File: src/rtl/mux_share_arbiter.sv
// Round-robin owner of a shared 2:1 mux bank with a registered, handshaked output stage.
// Each grant is limited to MAX_BURST back-to-back transfers while the other side waits.
module mux_share_arbiter #(
    parameter int WIDTH     = 4,
    parameter int MAX_BURST = 4
) (
    input  logic             clk,
    input  logic             rst,
    input  logic             req_a,
    input  logic [WIDTH-1:0] a,
    input  logic             req_b,
    input  logic [WIDTH-1:0] b,
    output logic             gnt_a,
    output logic             gnt_b,
    output logic             sel,
    output logic [WIDTH-1:0] f,
    output logic             f_valid,
    input  logic             f_ready,
    output logic             busy
);

    localparam int CW = $clog2(MAX_BURST + 1);

    typedef enum logic [1:0] {
        IDLE    = 2'd0,
        GRANT_A = 2'd1,
        GRANT_B = 2'd2
    } state_t;

    state_t           state_q, state_d;
    logic             sel_q, sel_d;
    logic [WIDTH-1:0] f_q, f_d;
    logic             f_valid_q, f_valid_d;
    logic [CW-1:0]    count_q, count_d;
    logic             last_b_q, last_b_d;
    logic [CW-1:0]    count_inc;
    logic             out_ok;

    assign out_ok    = !f_valid_q || f_ready;
    assign count_inc = count_q + 1'b1;

    assign gnt_a   = (state_q == GRANT_A) && out_ok;
    assign gnt_b   = (state_q == GRANT_B) && out_ok;
    assign sel     = sel_q;
    assign f       = f_q;
    assign f_valid = f_valid_q;
    assign busy    = (state_q != IDLE);

    always_comb begin
        state_d   = state_q;
        sel_d     = sel_q;
        f_d       = f_q;
        f_valid_d = f_valid_q;
        count_d   = count_q;
        last_b_d  = last_b_q;

        // A stalled output freezes everything; otherwise the output drains unless refilled.
        if (out_ok) begin
            f_valid_d = 1'b0;
            case (state_q)
                IDLE: begin
                    if (req_a && (!req_b || last_b_q)) begin
                        state_d = GRANT_A;
                    end else if (req_b) begin
                        state_d = GRANT_B;
                    end
                end
                GRANT_A: begin
                    if (!req_a) begin
                        state_d = req_b ? GRANT_B : IDLE;
                    end else begin
                        f_d       = a;
                        f_valid_d = 1'b1;
                        last_b_d  = 1'b0;
                        if (count_inc == CW'(MAX_BURST)) begin
                            count_d = '0;
                            if (req_b) state_d = GRANT_B;
                        end else begin
                            count_d = count_inc;
                        end
                    end
                end
                GRANT_B: begin
                    if (!req_b) begin
                        state_d = req_a ? GRANT_A : IDLE;
                    end else begin
                        f_d       = b;
                        f_valid_d = 1'b1;
                        last_b_d  = 1'b1;
                        if (count_inc == CW'(MAX_BURST)) begin
                            count_d = '0;
                            if (req_a) state_d = GRANT_A;
                        end else begin
                            count_d = count_inc;
                        end
                    end
                end
                default: state_d = IDLE;
            endcase

            // Any ownership change restarts the burst; sel only moves when a grant is entered.
            if (state_d != state_q) begin
                count_d = '0;
                if (state_d != IDLE) sel_d = (state_d == GRANT_B);
            end
        end
    end

    always_ff @(posedge clk) begin
        if (rst) begin
            state_q   <= IDLE;
            sel_q     <= 1'b0;
            f_q       <= '0;
            f_valid_q <= 1'b0;
            count_q   <= '0;
            last_b_q  <= 1'b1;
        end else begin
            state_q   <= state_d;
            sel_q     <= sel_d;
            f_q       <= f_d;
            f_valid_q <= f_valid_d;
            count_q   <= count_d;
            last_b_q  <= last_b_d;
        end
    end

endmodule

File: config.mk
export PLATFORM = ihp-sg13g2
export DESIGN_NAME = mux_share_arbiter
export DESIGN_NICKNAME = d
export VERILOG_FILES = /design/src/rtl/mux_share_arbiter.sv
export SDC_FILE = /design/constraint.sdc
export NUM_CORES = 1
export LEC_CHECK = 0
export BUFFER_PORTS_ARGS = -buffer_cell sg13g2_buf_2
export CAP_MARGIN = 10
export CORE_AREA = 17 17 80 83
export DETAILED_ROUTE_END_ITERATION = 12
export DIE_AREA = 0 0 97 100
export PLACE_DENSITY = 0.65
export SLEW_MARGIN = 25
export SYNTH_ARGS = -nofsm -noshare
export SYNTH_HDL_FRONTEND = slang
export SYNTH_SLANG_ARGS = --single-unit
File: constraint.sdc
create_clock -name clk -period 1.2 [get_ports clk]
set_input_delay 0.18 -clock clk [delete_from_list [all_inputs] [get_ports clk]]
set_output_delay 0.18 -clock clk [all_outputs]
set_load 0.1 [all_outputs]
* Word level (Yosys, flattened, before mapping)
Cells that the tools add are included.
Operators by class: add/subtract/negate cells 1, eq/ne operators 9, multiplexer cells 25, reductions and logical operators 15
Operators with widths (count):
- 2-bit 2-to-1 mux | 9
- 3-bit 2-to-1 mux | 4
- 4-bit 2-to-1 mux | 2
- 4-bit one-hot mux with 2 select lines | 1
- 4-bit AND reduction | 2
- 3-bit by 2-bit != test with 1-bit output (second input constant) | 2
- 2-bit one-hot mux with 3 select lines | 1
- 3-bit one-hot mux with 2 select lines | 1
- 2-bit nonzero test | 3
- 1-bit 2-to-1 mux | 5
- 2-bit equality test (second input constant) | 2
- 2-bit != test (second input constant) | 2
- 1-bit one-hot mux with 2 select lines | 2
- 3-bit by 1-bit adder with 3-bit output (second input constant) | 1
- 3-bit equality test (second input constant) | 1
- 1-bit logical AND | 3
- 3-bit AND reduction | 1
- 3-bit nonzero test | 1
- 2-bit by 1-bit equality test with 1-bit output (second input constant) | 1
- 1-bit zero test | 2
- 2-bit zero test | 1
- 1-bit logical OR | 2
- 2-bit != test | 1
Word-level totals: register bits 12, input port bits 13, output and inout bits 9

* Longest topological paths before layout
Gate-level depths: netlist of run 1.
depth after elaboration 9, gate-level depth with buffers 7, gate-level depth less buffers 5

* Worst setup path after synthesis of run 1
Ideal clock, no wire load.
path kind register to output, from reg f_valid_q (netlist: f_valid), to out gnt_a, data arrival time 1.525 ns, required time 1.020 ns, path slack -0.505 ns, stages on the path, launching flop included 3, path buffers 0, path through dfrbpq_1 -> nor2b_2 -> nor3_1
Between the ends: cells in the longest elaborated chain, start to end 3
RTL lines:
- start, declared | line 33 | logic f_valid_q, f_valid_d;
- start signal, assigned | line 121 | f_valid_q <= f_valid_d;
- 1-bit zero test | line 39 | assign out_ok = !f_valid_q || f_ready;
- 1-bit logical OR | line 39
- 1-bit logical AND | line 42 | assign gnt_a = (state_q == GRANT_A) && out_ok;
- end, declared | line 13 | output logic gnt_a,
Every way passes these cells.

* Worst setup path after layout of run 1
from reg state_q[0], to out gnt_a
Between the ends: cells in the longest elaborated chain, start to end 2
RTL lines:
- start, declared | line 30 | state_t state_q, state_d;
- start signal, assigned | line 118 | state_q <= state_d;
- 2-bit by 1-bit equality test with 1-bit output | line 42
- 1-bit logical AND | line 42
Every way passes these cells.

==> results of run 1 <==
cells in the final DEF (no fill, tap or decap), drive strengths merged, types with 2 or more instances in the layout:
cell,n
a21o,2
a21oi,10
a221oi,2
and2,4
buf,30
dfrbpq,12
inv,6
mux2,6
nand2,11
nand3b,5
nand4,2
nor2,3
nor2b,5
nor3,4
o21ai,9
or2,2
tiehi,12
cells by family after synthesis:
group | Yosys count | share of synthesized area
AOI/OAI and AO/OA | 23 | 0.1607
buffers and inverters | 10 | 0.07198
DFF | 12 | 0.4165
muxes | 6 | 0.07712
other | 1 | 0.005141
and+or+nand+nor | 40 | 0.2686
worst max-delay path: stages (launching register included):
cell      delay (ps)
dfrbpq_1         240
buf_1            140
inv_1            110
nor3_2           130
buf_8            140
path summary, 6_finish.rpt:
check | start | to | slack [ps] | depth (start not counted)
worst min-delay path | rst | f[3] | 160 | 2
worst min register to register | f[1] | f[1] | 310 | 2
worst max-delay path | state_q[0] | gnt_a | 80 | 4
worst max register to register | state_q[1] | last_b_q | 100 | 5
cell usage after synthesis, types with 2 or more instances:
| master | n |
|---|---|
| nor2b_2 | 2 |
| and2_1 | 4 |
| buf_8 | 2 |
| nand3b_1 | 5 |
| dfrbpq_1 | 12 |
| nand2_1 | 11 |
| nor2b_1 | 3 |
| a21o_1 | 2 |
| nor2_1 | 2 |
| mux2_1 | 6 |
| a21oi_1 | 10 |
| nor3_1 | 4 |
| inv_1 | 6 |
| nand4_1 | 2 |
| o21ai_1 | 9 |
| a221oi_1 | 2 |
routing by layer:
| layer | vias up | track usage | wire [um] | share of wire |
|---|---|---|---|---|
| Metal1 | 392 | - | - | - |
| Metal2 | 327 | 0.1199 | 1436 | 0.53 |
| Metal3 | 21 | 0.05849 | 1175 | 0.43 |
| Metal5 | - | 0 | 0 | 0 |
| Metal4 | 0 | 0 | 99 | 0.037 |
power by group:
part	internal, W	switching (W)
clock network	0.0000594	0.0000838
logic	0.0000742	0.000141
registers	0.000564	0.0000137
total	0.000697	0.000238
flip-flops by register name (all words and copies together) (netlist names):
name      count
last_b_q      1
count_q       3
f_valid       1
sel           1
f             4
state_q       2
stage by stage:
| step | power (W) | cells |
|---|---|---|
| after floorplan | 0.0007567 | 103 |
| after global placement | 0.0007951 | 124 |
| after detailed placement | 0.0007976 | 124 |
| after CTS | 0.0009385 | 128 |
| after global routing | 0.0009739 | 129 |
| final | 0.0009360 | 129 |
repair_timing:
action	CTS	global route
gates resized for setup	1	2
setup buffers	0	1
endpoints found under the setup margin	1	2
layout make-up:
| class | count | area, um2 | share of cell area |
|---|---|---|---|
| clock buffers | 4 | 34.47 | 0.02013 |
| inverters | 6 | 32.66 | 0.01907 |
| multi-input cells | 69 | 722.1 | 0.4216 |
| flip-flops and latches | 12 | 589.7 | 0.3443 |
| tie cells | 12 | 87.09 | 0.05085 |
| repair buffers | 26 | 246.8 | 0.1441 |
==> metrics, run 1 <==
outcome finished clean; num rows 16; first-pass GRT wire length 4370 um; smallest hold slack 159.7 ps; DRT iter0 DRCs 40; Total Die Area 9700 um2; final core utilization 0.4538; Setup WS pre-CTS 128.6 ps; Tcrit/Tclk final 0.9302; fill count 237; crit start category flip-flop; Via density 5.736; final setup margin 83.80 ps; synth unique cells 26; CP required 1020 ps; Area Overhead vs Synth 21.34%; Fin. Hold Viols 0; Slew @ Worst Pin 218.6 ps; Final setup viols 0; I/O pin count 22; worst rel slew slack 0.9128; Mapped Area 1412 um2; total gr overflow 0; clk sinks 12; Post-synth top flop dfrbpq_1; synth warn 1; Mean Syn Cell Area 15.34 um2; Core ar. 3774 um2; pwr/cell area 546.5 nW/um2; port bufs 21; DR vias 740; WL per Instance 21.02 um; post-route ant nets 0; Worst EP arrival 940 ps; Remaining DRCs 0; Seq/Total Area, Yosys 0.4165; Sum Neg Setup Slack 0 ps; diode count 0; RSZ-0062 raised after global routing no; largest net degree at the start of global routing 9; Total Routing Usage GR 0.04223; pins over their fanout limit 0; initial antenna violation count 0; Starting Density 0.3740; Skew-Pair Late Insertion Delay 170 ps; fin area 1713 um2; CTS tree built; Clock Tree Root buf_2; max-capacitance violation count 0; worst hold-check path type input pin to flip-flop; clk buf depth 2; DP HPWL 2210 um; Max Fanout on Critical Path 6; vias in the first global route 744; share of cells above drive strength 1 0.2326; area share of the largest cell type after synthesis 0.4165; Final nets 143; Placed Area 1651 um2; drt first pass iters 4; die height 100 um; Slew Limit Fails 0; Routability Congestion 0.5354; WS Path Type flip-flop to output port; DRT Wirelength 2711 um; Well-Tap Cells 0; minimum clock period 1116 ps; clk_skew 8.291 ps; Mapped Cells 92; Pleak 134.9 nW; cts bufs inserted 3; hold buffers post-CTS 0; Max Freq 895.9 MHz; Area contributors post-synth dfrbpq_1, mux2_1, a21oi_1, o21ai_1, nand2_1; Die X 97 um; peak supply drop 4.990 mV; Yosys reg bits 12; Worst Setup End Kind output port; CTS clock-pin slew for the worst setup and hold paths 70 ps; H-tree depth 1; area leader, netlist dfrbpq_1
Power figures use the tool's default switching activity.
==> inputs of run 2 (changes only) <==
--- a/config.mk
+++ b/config.mk
@@ -10,6 +10,7 @@
 export CORE_AREA = 17 17 80 83
 export DETAILED_ROUTE_END_ITERATION = 12
 export DIE_AREA = 0 0 97 100
+export MAX_ROUTING_LAYER = Metal4
 export PLACE_DENSITY = 0.65
 export SLEW_MARGIN = 25
 export SYNTH_ARGS = -nofsm -noshare
==> metrics, run 2 (same netlist as run 1, synthesis figures left out) <==
outcome finished clean; Starting Density 0.3740 (unchanged); clk buf depth 2 (unchanged); Total Routing Usage GR 0.05934 (+0.01711); WS Path Type flip-flop to output port; clk_skew 8.450 ps (+0.1586 ps); post-route ant nets 0 (unchanged); peak supply drop 5.005 mV (+0.30%); crit path max-delay cell type dfrbpq_1; Final setup viols 0 (unchanged); Remaining DRCs 0 (unchanged); worst hold-check path type input pin to flip-flop; port bufs 21 (unchanged); largest net degree at the start of global routing 9 (unchanged); DP HPWL 2210 um (unchanged); Core ar. 3774 um2 (unchanged); Sum Neg Setup Slack 0 ps (unchanged); Tcrit/Tclk final 0.9356 (+0.005393); most common cell after layout, fill and taps aside buf_2; Multi-input gate area 722.1 um2 (unchanged); hold buffers post-CTS 0 (unchanged); fill count 237 (unchanged); WL per Instance 21.19 um (+0.85%); worst path bufs/invs 3 (unchanged); pins over their fanout limit 0 (unchanged); CTS clock-pin slew for the worst setup and hold paths 70 ps (about the same); first-pass GRT wire length 4377 um (+0.16%); vias in the first global route 749 (+0.67%); most frequent cells in the layout buf_2, tiehi, nand2_1, dfrbpq_1, a21oi_1; Total Die Area 9700 um2 (unchanged); I/O pin count 22 (unchanged); num rows 16 (unchanged); register area 589.7 um2 (unchanged); WL Metal4 46 um (-54%); Well-Tap Cells 0 (unchanged); Final nets 143 (unchanged); Max Fanout on Critical Path 6 (unchanged); Critical Path, Cell by Cell buf_1, inv_1, nor3_2, buf_8; Fin. Hold Viols 0 (unchanged); Clock Tree Root buf_2; minimum clock period 1123 ps (+6.472 ps); CTS tree built; final setup margin 77.33 ps (-6.472 ps); RSZ-0062 raised after global routing no; Metal3 wire length 1193 um (+1.5%); DRT Wirelength 2734 um (+0.85%); Worst EP arrival 940 ps (about the same); Area Overhead vs Synth 21.34% (unchanged); initial antenna violation count 0 (unchanged); DR vias 743 (+0.41%); CP required 1020 ps (about the same); clk sinks 12 (unchanged); diode count 0 (unchanged); cell family with most CP delay buffers and inverters; share of cells above drive strength 1 0.2326 (unchanged); DRT iter0 DRCs 34 (-15%); max incr delay on CP 250 ps (about the same); max-capacitance violation count 0 (unchanged); Routability Congestion 0.6747 (+26%); max reg flops 4 (unchanged); pwr/cell area 547.2 nW/um2 (+0.13%); top sig layer Metal4; crit start category flip-flop; Slew @ Worst Pin 218.6 ps (+0.006914 ps); H-tree depth 1 (unchanged); worst rel slew slack 0.9128 (about the same); drt first pass iters 4 (unchanged); die height 100 um (unchanged); Slew Limit Fails 0 (unchanged); Worst Setup End Kind output port; Die X 97 um (unchanged); Metal2 WL 1495 um (+4.1%); Skew-Pair Late Insertion Delay 180 ps (about the same); Setup WS pre-CTS 128.6 ps (unchanged); Pleak 134.9 nW (unchanged); Via density 5.760 (+0.41%); cts bufs inserted 3 (unchanged); total gr overflow 0 (unchanged); Max Freq 890.7 MHz (-0.58%)
==> run 2: cell counts in the layout (fill, tap and decap cells not counted) <==
No cell type changed its count.
==> run 2: report_power, final <==
group | switching, W | internal (W)
sequential | 0.0000137 | 0.000564
clock | 0.0000845 | 0.0000594
combinational | 0.000141 | 0.0000742
total | 0.000240 | 0.000697
==> run 2: metal layers <==
metal   track usage  vias up
Metal5            -        -
Metal3      0.05849       18
Metal2       0.1199      333
Metal1            -      392
Metal4            0        0
==> run 2: timing repair <==
action | CTS | global route
gates resized for setup | 1 | 2
setup buffers | 0 | 1
setup endpoints to repair | 1 | 2
==> run 2: cell type report <==
cell class / instances / area share
Clock buffer: 4 / 0.02013
Inverter: 6 / 0.01907
Multi-Input combinational cell: 69 / 0.4216
Sequential cell: 12 / 0.3443
Tie cell: 12 / 0.05085
Timing Repair Buffer: 26 / 0.1441
==> run 2: final timing paths <==
path | depth (start not counted) | endpoint | slack [ps] | startpoint
max | 4 | gnt_a | 80 | state_q[0]
min | 2 | f[3] | 160 | rst
max reg2reg | 5 | last_b_q | 90 | state_q[1]
min reg2reg | 2 | f[2] | 310 | f[2]
==> run 2: per-stage QoR <==
| stage | total power [W] | std cells | hold WS, ps | area [um2] | utilization |
|---|---|---|---|---|---|
| after global placement | 0.0007951 | 124 | 300.5 | 1651 | 0.4375 |
| after CTS | 0.0009385 | 128 | 155.0 | 1691 | 0.4481 |
| after floorplan | 0.0007567 | 103 | 281.6 | 1501 | - |
| final | 0.0009373 | 129 | 159.4 | 1713 | 0.4538 |
| after detailed placement | 0.0007976 | 124 | 298.1 | 1651 | 0.4375 |
| after global routing | 0.0009739 | 129 | 153.9 | 1713 | 0.4538 |
==> inputs of run 3 (changes only) <==
--- a/config.mk
+++ b/config.mk
@@ -11,7 +11,7 @@
 export DETAILED_ROUTE_END_ITERATION = 12
 export DIE_AREA = 0 0 97 100
 export MAX_ROUTING_LAYER = Metal4
-export PLACE_DENSITY = 0.65
+export PLACE_DENSITY = 0.67
 export SLEW_MARGIN = 25
 export SYNTH_ARGS = -nofsm -noshare
 export SYNTH_HDL_FRONTEND = slang
==> constraint.sdc (replaced) <==
create_clock -name clk -period 0.9 [get_ports clk]
set_input_delay 0.135 -clock clk [delete_from_list [all_inputs] [get_ports clk]]
set_output_delay 0.135 -clock clk [all_outputs]
set_load 0.1 [all_outputs]
==> metrics, run 3 (same netlist as run 1, synthesis figures left out) <==
outcome finished, violations left; failing checks negative setup slack; Reg2Reg Capture Point last_b_q; peak supply drop 5.174 mV (+3.4%); cts bufs inserted 3 (unchanged); largest net degree at the start of global routing 9 (unchanged); Core ar. 3774 um2 (unchanged); FF-to-FF setup slack -160 ps (-250 ps); worst r2r src state_q[0]; fill count 209 (-12%); RSZ-0062 raised after global routing yes; WL per Instance 19.80 um (-6.6%); Tcrit/Tclk final 1.180; port bufs 21 (unchanged); first-pass GRT wire length 4816 um (+10%); Final nets 174 (+22%); WS Path Type flip-flop to flip-flop; initial antenna violation count 0 (unchanged); Routability Congestion 0.6720 (-0.40%); DRT Wirelength 3168 um (+16%); post-route ant nets 0 (unchanged); Fin. Hold Viols 0 (unchanged); Final setup viols 13 (+13); worst hold-check path type input pin to flip-flop; Psw 0.0003510 W (+46%); sequential share of power 0.562 (-0.054); Worst EP arrival 1120 ps (+180 ps); Worst Hold Launch rst; I/O pin count 22 (unchanged); Die X 97 um (unchanged); hold buffers post-CTS 0 (unchanged); Max Fanout on Critical Path 4 (-2); Max Freq 941.9 MHz; DRT iter0 DRCs 49 (+44%); CTS tree built; die height 100 um (unchanged); share of cells above drive strength 1 0.3313 (+0.09869); Worst Hold Depth 2 (unchanged); clk_skew 8.047 ps (-0.4022 ps); Min-Delay Endpoint count_q[0]; vias in the first global route 860 (+15%); Pleak 116.8 nW (-13%); clk sinks 12 (unchanged); Starting Density 0.3740 (unchanged); Multi-input gate area 760.2 um2 (+5.3%); Total Routing Usage GR 0.06482 (+0.005480); DR vias 840 (+13%); H-tree depth 1 (unchanged); minimum clock period 1062 ps; Area Overhead vs Synth 53.08%; CTS clock-pin slew for the worst setup and hold paths 80 ps (about the same); crit start category flip-flop; Internal 0.001019 W (+46%); Well-Tap Cells 0 (unchanged); CP required 960 ps (-60 ps); smallest hold slack 122.6 ps (-36.78 ps); clk buf depth 2 (unchanged); max reg flops 4 (unchanged); max-capacitance violation count 0 (unchanged); Worst Setup End Kind flip-flop; Total Die Area 9700 um2 (unchanged); pins over their fanout limit 0 (unchanged); DP HPWL 2327 um (+5.3%); final setup margin -161.6 ps (-239.0 ps); Clock Tree Root buf_2; pwr/cell area 633.9 nW/um2 (+16%); Sum Neg Setup Slack -1144 ps (-1144 ps); Remaining DRCs 0 (unchanged); depth of the most critical reg-to-reg path 6 (+1); register area 596.9 um2 (+1.2%); clock power share 0.141 (-0.013); switching part of the total 0.2562 (+0.0004938); drt first pass iters 4 (unchanged); Setup WS pre-CTS -80.66 ps (-209.3 ps); Gate power share 0.297 (+0.067); total gr overflow 0 (unchanged); Skew-Pair Late Insertion Delay 170 ps (about the same); Slew Limit Fails 0 (unchanged); diode count 0 (unchanged); most frequent cells in the layout buf_2, buf_1, tiehi, o21ai_1, nand2_1; num rows 16 (unchanged); Via density 5.250 (-8.8%); Slew @ Worst Pin 218.2 ps (-0.3922 ps); worst rel slew slack 0.9130 (about the same)
run 3: how the worst max path moves through the flow:
stage,startpoint,end,slack [ps],cells after the start
CTS,state_q[1],gnt_a,-70,4
global placement,state_q[0],sel,-80,6
floorplan,f_valid,gnt_a,-210,2
global route,state_q[0],last_b_q,-230,6
detailed placement,state_q[0],sel,-80,6
finish,state_q[0],last_b_q,-160,6
run 3: routing by layer:
metal | global-route usage | share of wire | wire (um)
Metal5 | - | 0 | 0
Metal4 | 0 | 0.019 | 60
Metal3 | 0.06077 | 0.39 | 1248
Metal2 | 0.1353 | 0.59 | 1860
run 3: power by group through the flow:
stage	combinational (W)	clock (W)	sequential (W)
2_1_floorplan	0.000175	0	0.000835
3_3_place_gp	0.000327	0	0.000782
3_5_place_dp	0.000332	0	0.000783
4_1_cts	0.000355	0.000199	0.000769
5_1_grt	0.000433	0.000224	0.000771
6_report	0.000407	0.000193	0.000770
run 3: timing repair:
item / CTS / global route
endpoints found under the setup margin: 14 / 15
gates resized for setup: 10 / 17
endpoints found under the hold margin: 0 / 0
setup buffers: 9 / 0
pin swaps: 7 / 7
run 3: per-stage QoR:
stage / utilization / instances / instance area (um2) / power, W
2_1_floorplan: - / 103 / 1506 / 0.001010
3_3_place_gp: 0.5029 / 147 / 1898 / 0.001109
3_5_place_dp: 0.5029 / 147 / 1898 / 0.001115
4_1_cts: 0.5385 / 160 / 2032 / 0.001322
5_1_grt: 0.5726 / 160 / 2161 / 0.001428
6_report: 0.5726 / 160 / 2161 / 0.001370
run 3: cell type report:
type                       count  share of cell area
clock buffer                   4             0.01595
sequential                    12              0.2762
tie                           12             0.04030
timing repair buffer          57              0.2947
inverter                       6             0.02099
multi-input combinational     69              0.3518
run 3: worst max-delay path, stage by stage (launching register included):
cell and delay, ps:
dfrbpq_2 230, buf_2 100, nand3b_1 120, and2_2 140, nor2_2 90, mux2_1 180
or2_1 100
